===== src/rtl/pair_burst_gen.sv =====
// Two-signal burst stimulus source: drives aligned bursts on a/b with
// independent lengths, repeated with a forced low gap between bursts.
module pair_burst_gen #(
    parameter int CNT_W = 4
) (
    input  logic             clk,
    input  logic             rst,
    input  logic             start,
    input  logic [CNT_W-1:0] a_len,
    input  logic [CNT_W-1:0] b_len,
    input  logic [CNT_W-1:0] gap_len,
    input  logic [CNT_W-1:0] rep,
    output logic             a,
    output logic             b,
    output logic             busy,
    output logic             done,
    output logic [CNT_W-1:0] burst_idx
);

    typedef enum logic [1:0] {
        S_IDLE,
        S_BURST,
        S_GAP
    } state_t;

    localparam logic [CNT_W-1:0] ONE  = CNT_W'(1);
    localparam logic [CNT_W-1:0] ZERO = '0;

    state_t           r_state, w_state;
    logic [CNT_W-1:0] r_cnt, w_cnt;
    logic [CNT_W-1:0] r_acnt, w_acnt;
    logic [CNT_W-1:0] r_bcnt, w_bcnt;
    logic [CNT_W-1:0] r_a_sh, w_a_sh;
    logic [CNT_W-1:0] r_b_sh, w_b_sh;
    logic [CNT_W-1:0] r_len_sh, w_len_sh;
    logic [CNT_W-1:0] r_gap_sh, w_gap_sh;
    logic [CNT_W-1:0] r_rep_sh, w_rep_sh;
    logic [CNT_W-1:0] r_idx, w_idx;
    logic             r_a, w_a;
    logic             r_b, w_b;
    logic             r_busy, w_busy;
    logic             r_done, w_done;
    logic [CNT_W-1:0] w_max_ab;
    logic [CNT_W-1:0] w_len_in;

    assign w_max_ab = (a_len > b_len) ? a_len : b_len;
    assign w_len_in = (w_max_ab == ZERO) ? ONE : w_max_ab;

    always_comb begin
        w_state  = r_state;
        w_cnt    = r_cnt;
        w_acnt   = r_acnt;
        w_bcnt   = r_bcnt;
        w_a_sh   = r_a_sh;
        w_b_sh   = r_b_sh;
        w_len_sh = r_len_sh;
        w_gap_sh = r_gap_sh;
        w_rep_sh = r_rep_sh;
        w_idx    = r_idx;
        w_a      = r_a;
        w_b      = r_b;
        w_busy   = r_busy;
        w_done   = 1'b0;
        unique case (r_state)
            S_IDLE: begin
                if (start) begin
                    w_a_sh   = a_len;
                    w_b_sh   = b_len;
                    w_len_sh = w_len_in;
                    w_gap_sh = (gap_len == ZERO) ? ONE : gap_len;
                    w_rep_sh = (rep == ZERO) ? ONE : rep;
                    w_state  = S_BURST;
                    w_cnt    = w_len_in;
                    w_acnt   = a_len;
                    w_bcnt   = b_len;
                    w_a      = (a_len != ZERO);
                    w_b      = (b_len != ZERO);
                    w_busy   = 1'b1;
                    w_idx    = ZERO;
                end
            end
            S_BURST: begin
                if (r_cnt == ONE) begin
                    w_a    = 1'b0;
                    w_b    = 1'b0;
                    w_acnt = ZERO;
                    w_bcnt = ZERO;
                    if (r_idx == r_rep_sh - ONE) begin
                        w_state = S_IDLE;
                        w_busy  = 1'b0;
                        w_done  = 1'b1;
                    end else begin
                        w_state = S_GAP;
                        w_cnt   = r_gap_sh;
                    end
                end else begin
                    // acnt/bcnt hold the high cycles left including this one
                    w_cnt  = r_cnt - ONE;
                    w_a    = (r_acnt > ONE);
                    w_b    = (r_bcnt > ONE);
                    w_acnt = (r_acnt == ZERO) ? ZERO : r_acnt - ONE;
                    w_bcnt = (r_bcnt == ZERO) ? ZERO : r_bcnt - ONE;
                end
            end
            S_GAP: begin
                if (r_cnt == ONE) begin
                    w_state = S_BURST;
                    w_cnt   = r_len_sh;
                    w_acnt  = r_a_sh;
                    w_bcnt  = r_b_sh;
                    w_a     = (r_a_sh != ZERO);
                    w_b     = (r_b_sh != ZERO);
                    w_idx   = r_idx + ONE;
                end else begin
                    w_cnt = r_cnt - ONE;
                end
            end
            default: begin
                w_state = S_IDLE;
            end
        endcase
    end

    always_ff @(posedge clk) begin
        if (rst) begin
            r_state  <= S_IDLE;
            r_cnt    <= '0;
            r_acnt   <= '0;
            r_bcnt   <= '0;
            r_a_sh   <= '0;
            r_b_sh   <= '0;
            r_len_sh <= '0;
            r_gap_sh <= '0;
            r_rep_sh <= '0;
            r_idx    <= '0;
            r_a      <= 1'b0;
            r_b      <= 1'b0;
            r_busy   <= 1'b0;
            r_done   <= 1'b0;
        end else begin
            r_state  <= w_state;
            r_cnt    <= w_cnt;
            r_acnt   <= w_acnt;
            r_bcnt   <= w_bcnt;
            r_a_sh   <= w_a_sh;
            r_b_sh   <= w_b_sh;
            r_len_sh <= w_len_sh;
            r_gap_sh <= w_gap_sh;
            r_rep_sh <= w_rep_sh;
            r_idx    <= w_idx;
            r_a      <= w_a;
            r_b      <= w_b;
            r_busy   <= w_busy;
            r_done   <= w_done;
        end
    end

    assign a         = r_a;
    assign b         = r_b;
    assign busy      = r_busy;
    assign done      = r_done;
    assign burst_idx = r_idx;

endmodule


===== config.mk =====
export PLATFORM = asap7
export DESIGN_NAME = pair_burst_gen
export DESIGN_NICKNAME = d
export VERILOG_FILES = /design/src/rtl/pair_burst_gen.sv
export SDC_FILE = /design/constraint.sdc
export NUM_CORES = 1
export LEC_CHECK = 0
export BUFFER_PORTS_ARGS = -buffer_cell BUFx4_ASAP7_75t_R
export CAP_MARGIN = 20
export CELL_PAD_IN_SITES_DETAIL_PLACEMENT = 0
export CELL_PAD_IN_SITES_GLOBAL_PLACEMENT = 1
export CORE_ASPECT_RATIO = 1.5
export CORE_MARGIN = 1.5
export CORE_UTILIZATION = 40
export CORNER = BC
export CTS_BUF_LIST = BUFx4_ASAP7_75t_R
export CTS_CLUSTER_DIAMETER = 15
export DETAILED_ROUTE_END_ITERATION = 10
export GPL_ROUTABILITY_DRIVEN = 0
export PLACE_DENSITY_LB_ADDON = 0.1
export SKIP_LAST_GASP = 1
export SYNTH_ARGS = -nofsm -noshare
export SYNTH_HDL_FRONTEND = slang
export SYNTH_SLANG_ARGS = --single-unit

===== constraint.sdc =====
# times in ps, capacitances in fF
create_clock -name clk -period 230 [get_ports clk]
set_input_delay 23 -clock clk [delete_from_list [all_inputs] [get_ports clk]]
set_output_delay 23 -clock clk [all_outputs]
set_load 1 [all_outputs]

==> results.py, run 1 <==
metrics = {
    "cts": {
        "root_buffer": "BUFx4",
        "post-cts-setup-buffer-count": 0,
        "cts_buffers": 5,
        "cts.sinks": 42,
        "cts_resized": 0,
        "htree_levels": 2,
        "clk_pin_slew_ps": 20,
        "cts_tree": "done",
        "ctsHoldBuffers": 0,
        "clockBufferDepth": 2,
        "clkLatencyLatePin_ps": 43,
    },
    "timing": {
        "drv_slew": 0,
        "tns_ps": 0,
        "relSlewSlack_pct": 71.7,
        "worst_slew_pin_slew_ps": 90.7,
        "fmax_mhz": 4870,
        "grt_setup_unrepaired": "false",
        "fin_crit_ps": 205,
        "fin_crit_sh_pct": 89.3,
        "setup_viol_count_final": 0,
        "fin_worst_skew_ps": 2.90,
        "worst_slack_ps": 24.5,
        "final-hold-violation-count": 0,
    },
    "pwr": {
        "seqPwrFrac_pct": 45.5,
        "vdd_drop_max_uv": 5750,
        "p_int_uw": 512,
        "sw_frac_of_total_pct": 33.1,
        "power.switching_uw": 253,
        "cellLeakagePower_uw": 0.0251,
        "p_comb_share_pct": 33.4,
        "power.share.clock_pct": 21.2,
        "power_density_nw_per_um2": 18000,
    },
    "die": {
        "coreArea_um2": 90.3,
        "die_x_um": 10.8,
        "fp.dieArea_um2": 160,
        "die_y_um": 14.8,
        "num_rows": 43,
        "initial_core_util_pct": 40.8,
        "ios": 27,
    },
    "global_route": {
        "globalRouteOverflowTotal": 0,
        "grt_max_degree": 21,
        "grt_usage_pct": 6.66,
        "grt_pass1_wl_um": 1340,
        "grt_pass1_vias": 2619,
    },
    "worst_setup_path": {
        "cp_slowest_stage_delay_ps": 52,
        "crit_chain": "AND3x1 > XNOR2x2 > OA211x2 > AO21x1 > NAND2x1 > AND3x2",
        "timing.critical_path.buf_inv": 0,
        "cp.arrival_ps": 243,
        "setup.worst_path.end_class": "register",
        "startpoint_type": "register",
        "startpoint": "r_rep_sh[1]",
        "crit_family": "compound AO/OA/AOI/OAI gates",
        "slowest_stage": "DFFHQNx1",
        "path_max_fanout": 7,
        "r2r-start": "r_rep_sh[1]",
        "crit_required_ps": 267,
        "critPathKind": "reg2reg",
    },
    "routing": {
        "wl_um": 861,
        "drtIter0Drc": 63,
        "viasPerCell": 6.75,
        "routedWlPerCell_um": 2.15,
        "ant_nets": 0,
        "first_pass_iters": 2,
        "vias": 2698,
        "drc_errors": 0,
    },
    "logic_synthesis": {
        "avgSynthCellArea_um2": 0.129,
        "synth_fp_nets": 304,
        "yosysSeqAreaShare_pct": 33.2,
        "yosysTopAreaCell": "DFFHQNx1",
        "yosysUniqueCellTypes": 37,
        "synth_area_leaders": "DFFHQNx1 33%, OA211x2 8.5%, NAND2x1 7.4%",
        "yosysTopAreaCellShare_pct": 33.2,
        "synthCells": 285,
        "synth-seq-cells": 42,
        "synthesis.area_um2": 36.8,
        "yosys_warnings": 1,
    },
    "placed_design": {
        "dp_slack_ps": 21.8,
        "dp_hpwl_um": 657,
        "port_buffers": 26,
    },
    "min_path": {
        "holdCritPathClass": "in2reg",
        "worstHoldStart": "rst",
    },
    "flow_run": {
        "max_cap_violations": 0,
    },
    "cells_and_area": {
        "final_common_cell": "DFFHQNx1",
        "final_cell_mix": "42 x DFFHQNx1, 32 x BUFx4, 31 x NAND2x1",
        "syn_to_final_growth_pct": 15.1,
        "antennaDiodeCount": 0,
        "drive_gt1_share_pct": 38.2,
        "layout.nets": 332,
    },
    "status": {
        "status": "finished, final reports clean",
    },
}
[metrics by stage]
step	hold WS [ps]	total power [µW]	instance area, µm²	util (%)	cells
2_1_floorplan	34.1	568	36.8	-	285
3_3_place_gp	41.4	613	41.7	46.2	392
3_5_place_dp	40.3	612	41.7	46.2	392
4_1_cts	3.01	767	42.4	47.0	400
5_1_grt	1.70	788	42.4	47.0	400
6_report	2.22	764	42.4	47.0	400
[logic make-up (layout without fill, tap and decap cells)]
kind of cell / Yosys count / count (layout) / share of synthesized area [%]
AO/OA/AOI/OAI: 98 / 98 / 32.7
XOR/XNOR: 9 / 9 / 4.04
buffers and inverters: 48 / 77 / 7.91
flip-flops: 42 / 42 / 33.2
AND/OR/NAND/NOR: 88 / 88 / 22.1
[sequential cells by signal (all words and copies together) (netlist names)]
register	flops
r_gap_sh	4
b	1
r_a_sh	4
r_cnt	4
r_state	2
r_rep_sh	4
r_bcnt	4
burst_idx	4
r_len_sh	4
done	1
r_b_sh	4
busy	1
a	1
r_acnt	4
[Yosys cell counts]
library cell	n
DFFHQNx1	42
NAND2x1	31
INVx1	27
OA211x2	27
AO21x1	17
OR3x1	16
AND3x1	15
OA21x2	13
AOI211x1	8
AOI21x1	8
BUFx2	8
BUFx3	7
NOR2x1	7
OA22x2	6
AND2x2	5
OAI21x1	5
OAI22x1	4
AND3x2	3
AND4x1	3
AOI221x1	3
INVx2	3
OA222x2	3
XNOR2x2	3
XOR2x2	3
AND2x4	2
AO22x1	2
BUFx6f	2
NAND2x2	2
XNOR2x1	2
AO222x2	1
INVx3	1
NOR3x1	1
OA33x2	1
OR2x2	1
OR4x1	1
OR5x1	1
XOR2x1	1
[routing by layer]
layer  vias up  wire, µm  GRT usage (%)
M6           0         0              0
M1        1070         -              -
M4          24        35           1.47
M5           0        34           2.30
M7           -         0              0
M3          98       484           15.9
M2        1506       307           12.2
[final timing paths]
path | cells past startpoint | slack [ps] | end
max reg2reg | 6 | 25 | r_cnt[2]
max | 6 | 25 | r_cnt[2]
min | 2 | 2 | r_acnt[0]
min reg2reg | 1 | 41 | b
[layout make-up]
class                   instances  area, µm²
flip-flops and latches         42       12.2
repair buffers                 38       3.82
multi-input cells             195       21.7
clock buffers                   6      0.612
fillers                       479       47.9
clock inverters                 2      0.117
well taps                      86       2.51
inverters                      31       1.43
[power groups by stage]
stage | combinational [µW] | clock (µW) | sequential [µW]
after floorplan | 215 | 0 | 353
after global placement | 255 | 0 | 358
after detailed placement | 255 | 0 | 358
after CTS | 256 | 163 | 348
after global routing | 267 | 171 | 350
final | 255 | 162 | 347
Power figures use the tool's default switching activity.
==> inputs of run 2 (changes only) <==
- ABC_CLOCK_PERIOD_IN_PS: default -> 230
- CTS_BUF_LIST: BUFx4_ASAP7_75t_R -> default
==> run 2 against run 1 <==
Net effect:
- core utilization grew 0.23 points
- largest cell class unchanged
- via count up 0.11%
- hold slack improved by 1.1 ps
- critical endpoint unchanged
- non-clock buffer count is the same
- critical path depth did not move
- count of clock-buffer cells in the layout rose by 2
- die area is the same
- final area rose by 0.48%
- register-to-register slack barely moved
- global-route usage hardly changed
==> results.py, run 2 (same netlist as run 1, synthesis figures left out) <==
metrics = {
    "routing": {
        "routedWlPerCell_um": 2.15,
        "ant_nets": 0,
        "vias": 2701,
        "drc_errors": 0,
        "drtIter0Drc": 53,
        "first_pass_iters": 2,
        "viasPerCell": 6.75,
        "wl_um": 858,
    },
    "min_path": {
        "hold_path_depth": 2,
        "holdCritPathClass": "in2reg",
        "worstHoldStart": "rst",
        "min_to": "r_acnt[0]",
    },
    "cts": {
        "clockBufferDepth": 2,
        "clkLatencyLatePin_ps": 42,
        "cts_buffers": 5,
        "root_buffer": "BUFx4",
        "clk_pin_slew_ps": 19,
        "cts_resized": 0,
        "htree_levels": 2,
        "cts_tree": "done",
        "ctsHoldBuffers": 0,
        "cts.sinks": 42,
        "post-cts-setup-buffer-count": 0,
    },
    "die": {
        "num_rows": 43,
        "fp.dieArea_um2": 160,
        "die_y_um": 14.8,
        "initial_core_util_pct": 40.8,
        "ios": 27,
        "coreArea_um2": 90.3,
        "die_x_um": 10.8,
    },
    "global_route": {
        "grt_usage_pct": 6.63,
        "grt_pass1_wl_um": 1340,
        "grt_max_degree": 21,
        "globalRouteOverflowTotal": 0,
        "grt_pass1_vias": 2619,
    },
    "worst_setup_path": {
        "r2r-start": "r_rep_sh[1]",
        "crit_required_ps": 267,
        "path_max_fanout": 7,
        "setup.worst_path.end_class": "register",
        "cp.arrival_ps": 243,
        "r2r_slack_ps": 25,
        "critPathKind": "reg2reg",
        "regToRegEndpoint": "r_cnt[2]",
        "startpoint_type": "register",
        "worstRegToRegCells": 6,
    },
    "timing": {
        "fin_crit_sh_pct": 89.2,
        "tns_ps": 0,
        "final-hold-violation-count": 0,
        "relSlewSlack_pct": 71.5,
        "fmax_mhz": 4870,
        "drv_slew": 0,
        "fin_crit_ps": 205,
        "worst_slack_ps": 24.8,
        "grt_setup_unrepaired": "false",
        "setup_viol_count_final": 0,
        "fin_worst_skew_ps": 2.18,
        "worst_slew_pin_slew_ps": 91.2,
    },
    "cells_and_area": {
        "drive_gt1_share_pct": 38.2,
        "final_cell_mix": "42 x DFFHQNx1, 31 x NAND2x1, 31 x BUFx4",
        "syn_to_final_growth_pct": 15.7,
        "final_common_cell": "DFFHQNx1",
        "num-fill-cells": 478,
        "final_util_pct": 47.2,
        "antennaDiodeCount": 0,
        "final_cell_count_no_fill": 400,
        "layout.nets": 332,
    },
    "pwr": {
        "seqPwrFrac_pct": 43.7,
        "power_density_nw_per_um2": 18700,
        "cellLeakagePower_uw": 0.0253,
        "p_comb_share_pct": 32.1,
        "vdd_drop_max_uv": 5530,
        "power_uw": 795,
        "power.share.clock_pct": 24.2,
        "p_int_uw": 544,
        "sw_frac_of_total_pct": 31.6,
        "power.switching_uw": 251,
    },
    "placed_design": {
        "port_buffers": 26,
        "dp_hpwl_um": 657,
        "dp_slack_ps": 21.8,
        "dp_cells": 392,
    },
    "status": {
        "status": "finished, final reports clean",
    },
    "flow_run": {
        "max_cap_violations": 0,
    },
}
==> run 2: critical path, cell delays in order, from the launching register on <==
cell,delay (ps)
DFFHQNx1,52
AND3x1,23
XNOR2x2,26
OA211x2,30
AO21x1,33
NAND2x1,14
AND3x2,21
==> run 2: final cells by class <==
type	count	area, µm²	area share, %
Inverter	31	1.43	3.35
Sequential cell	42	12.2	28.7
Tap cell	86	2.51	5.88
Timing Repair Buffer	38	3.82	8.96
Multi-Input combinational cell	195	21.7	50.9
Clock buffer	8	0.933	2.19
==> run 2: how the worst max path moves through the flow <==
stage | start | endpoint | slack (ps) | cells after the start
after global placement | r_rep_sh[1] | r_cnt[2] | 22 | 6
after global routing | r_cnt[1] | r_cnt[0] | 17 | 6
after floorplan | r_rep_sh[0] | r_cnt[2] | 30 | 7
after CTS | r_cnt[1] | r_cnt[0] | 26 | 6
final | r_rep_sh[1] | r_cnt[2] | 25 | 6
after detailed placement | r_rep_sh[1] | r_cnt[2] | 22 | 6
==> run 2: through the flow <==
step           hold WS [ps]  cell area, µm²
6_report               3.32            42.6
5_1_grt                2.32            42.6
4_1_cts                3.03            42.6
3_5_place_dp           40.3            41.7
3_3_place_gp           41.4            41.7
2_1_floorplan          34.1            36.8
==> run 2: power groups by stage <==
stage	clock network (µW)	logic, µW	registers (µW)
floorplan	0	215	353
global placement	0	255	358
detailed placement	0	255	358
CTS	194	256	348
global route	202	267	350
finish	192	255	347
==> run 2: layer usage <==
| layer | vias to the layer above | global-route usage [%] | wire (µm) |
|---|---|---|---|
| M1 | 1070 | - | - |
| M2 | 1513 | 12.2 | 305 |
| M3 | 96 | 15.9 | 482 |
| M4 | 22 | 1.47 | 37 |
| M5 | 0 | 2.07 | 32 |
| M6 | 0 | 0 | 0 |
| M7 | - | 0 | 0 |
==> inputs of run 3 (changes only) <==
- ABC_CLOCK_PERIOD_IN_PS: 230 -> 210
- clock period: 230 -> 210 ps (I/O delays scaled with it)
==> run 3 against run 2 <==
Net effect:
- final cell count is 2.3% higher
- die area unchanged
- global-route usage is 0.29 points lower
- critical path type unchanged
- largest cell class unchanged
- largest power group unchanged
==> results.py, run 3 (same netlist as run 1, synthesis figures left out) <==
metrics = {
    "cells_and_area": {
        "antennaDiodeCount": 0,
        "layout.nets": 341,
        "final_cell_mix": "42 x DFFHQNx1, 31 x NAND2x1, 31 x BUFx4",
        "num-fill-cells": 489,
        "final_common_cell": "DFFHQNx1",
        "drive_gt1_share_pct": 39.9,
        "syn_to_final_growth_pct": 17.3,
        "fin_area_um2": 43.2,
    },
    "timing": {
        "setup_viol_count_final": 0,
        "tns_ps": 0,
        "worst_slew_pin_slew_ps": 124,
        "fin_crit_sh_pct": 97.0,
        "fmax_mhz": 4910,
        "grt_setup_unrepaired": "false",
        "drv_slew": 0,
        "relSlewSlack_pct": 61.3,
        "fin_worst_skew_ps": 2.81,
        "fin_crit_ps": 204,
        "final-hold-violation-count": 0,
    },
    "cts": {
        "post-cts-setup-buffer-count": 0,
        "cts.sinks": 42,
        "clk_pin_slew_ps": 20,
        "clkLatencyLatePin_ps": 43,
        "cts_buffers": 5,
        "cts_resized": 0,
        "root_buffer": "BUFx4",
        "cts_tree": "done",
        "ctsHoldBuffers": 0,
        "clockBufferDepth": 2,
        "htree_levels": 2,
    },
    "pwr": {
        "seqPwrFrac_pct": 44.0,
        "power.switching_uw": 281,
        "p_comb_share_pct": 34.1,
        "cellLeakagePower_uw": 0.0259,
        "vdd_drop_max_uv": 6000,
        "power_density_nw_per_um2": 19800,
        "sw_frac_of_total_pct": 32.8,
        "power.share.clock_pct": 22.0,
        "p_int_uw": 576,
    },
    "routing": {
        "vias": 2725,
        "drc_errors": 0,
        "drtIter0Drc": 56,
        "viasPerCell": 6.66,
        "wl_um": 830,
        "first_pass_iters": 3,
        "ant_nets": 0,
        "routedWlPerCell_um": 2.03,
    },
    "min_path": {
        "hold_path_depth": 2,
        "holdCritPathClass": "in2reg",
    },
    "die": {
        "die_x_um": 10.8,
        "coreArea_um2": 90.3,
        "fp.dieArea_um2": 160,
        "num_rows": 43,
        "die_y_um": 14.8,
        "ios": 27,
        "initial_core_util_pct": 40.8,
    },
    "worst_setup_path": {
        "crit_required_ps": 240,
        "critPathKind": "reg2reg",
        "timing.critical_path.buf_inv": 1,
        "cp.depth": 6,
        "startpoint_type": "register",
        "path_max_fanout": 6,
        "cp_slowest_stage_delay_ps": 53,
        "cp.arrival_ps": 234,
        "setup.worst_path.end_class": "register",
        "crit_family": "compound AO/OA/AOI/OAI gates",
        "r2r_slack_ps": 6,
        "slowest_stage": "DFFHQNx1",
        "crit_chain": "AND3x1 > XNOR2x2 > OA211x2 > AO21x1 > BUFx3 > AOI221x1",
        "worstRegToRegCells": 6,
    },
    "placed_design": {
        "dpl_cell_area_um2": 42.4,
        "port_buffers": 26,
        "dp_hpwl_um": 639,
    },
    "global_route": {
        "grt_usage_pct": 6.33,
        "globalRouteOverflowTotal": 0,
        "grt_pass1_vias": 2637,
        "grt_pass1_wl_um": 1290,
        "grt_max_degree": 27,
    },
    "status": {
        "status": "finished, final reports clean",
    },
    "flow_run": {
        "max_cap_violations": 0,
    },
}
[run 3: layer usage]
layer	wire length, µm	vias up	share of wire, %	global-route usage, %
M7	0	-	0	0
M6	0	0	0	0
M5	36	0	4.3	2.15
M4	30	26	3.6	1.35
M3	469	75	57	15.2
M2	293	1536	35	11.6
M1	-	1088	-	-
[run 3: layout make-up]
cell class,count,area (µm²),share of cell area (%)
Timing Repair Buffer,47,4.55,10.5
Clock inverter,1,0.117,0.270
Multi-Input combinational cell,195,21.7,50.2
Inverter,31,1.43,3.31
Sequential cell,42,12.2,28.3
Tap cell,86,2.51,5.80
Clock buffer,7,0.700,1.62
[run 3: stage by stage]
step	hold slack, ps	util, %	std cells	total power (µW)	worst slack [ps]
2_1_floorplan	32.1	-	285	622	10.3
3_3_place_gp	40.3	47.0	401	681	11.0
3_5_place_dp	40.1	47.0	401	681	10.6
4_1_cts	0.951	47.9	409	861	6.32
5_1_grt	0.0301	47.9	409	883	0.126
6_report	1.61	47.9	409	857	6.25
[run 3: power groups by stage]
stage	Combinational (µW)	Clock, µW	Sequential [µW]
3_5_place_dp	293	0	388
3_3_place_gp	292	0	388
4_1_cts	294	190	377
5_1_grt	305	199	379
6_report	292	188	377
2_1_floorplan	236	0	386
[run 3: worst paths after layout]
kind / start / endpoint
worst max-delay path: r_rep_sh[1] / r_cnt[0]
worst min-delay path: rep[2] / r_rep_sh[2]
worst max register to register: r_rep_sh[1] / r_cnt[0]
worst min register to register: b / b
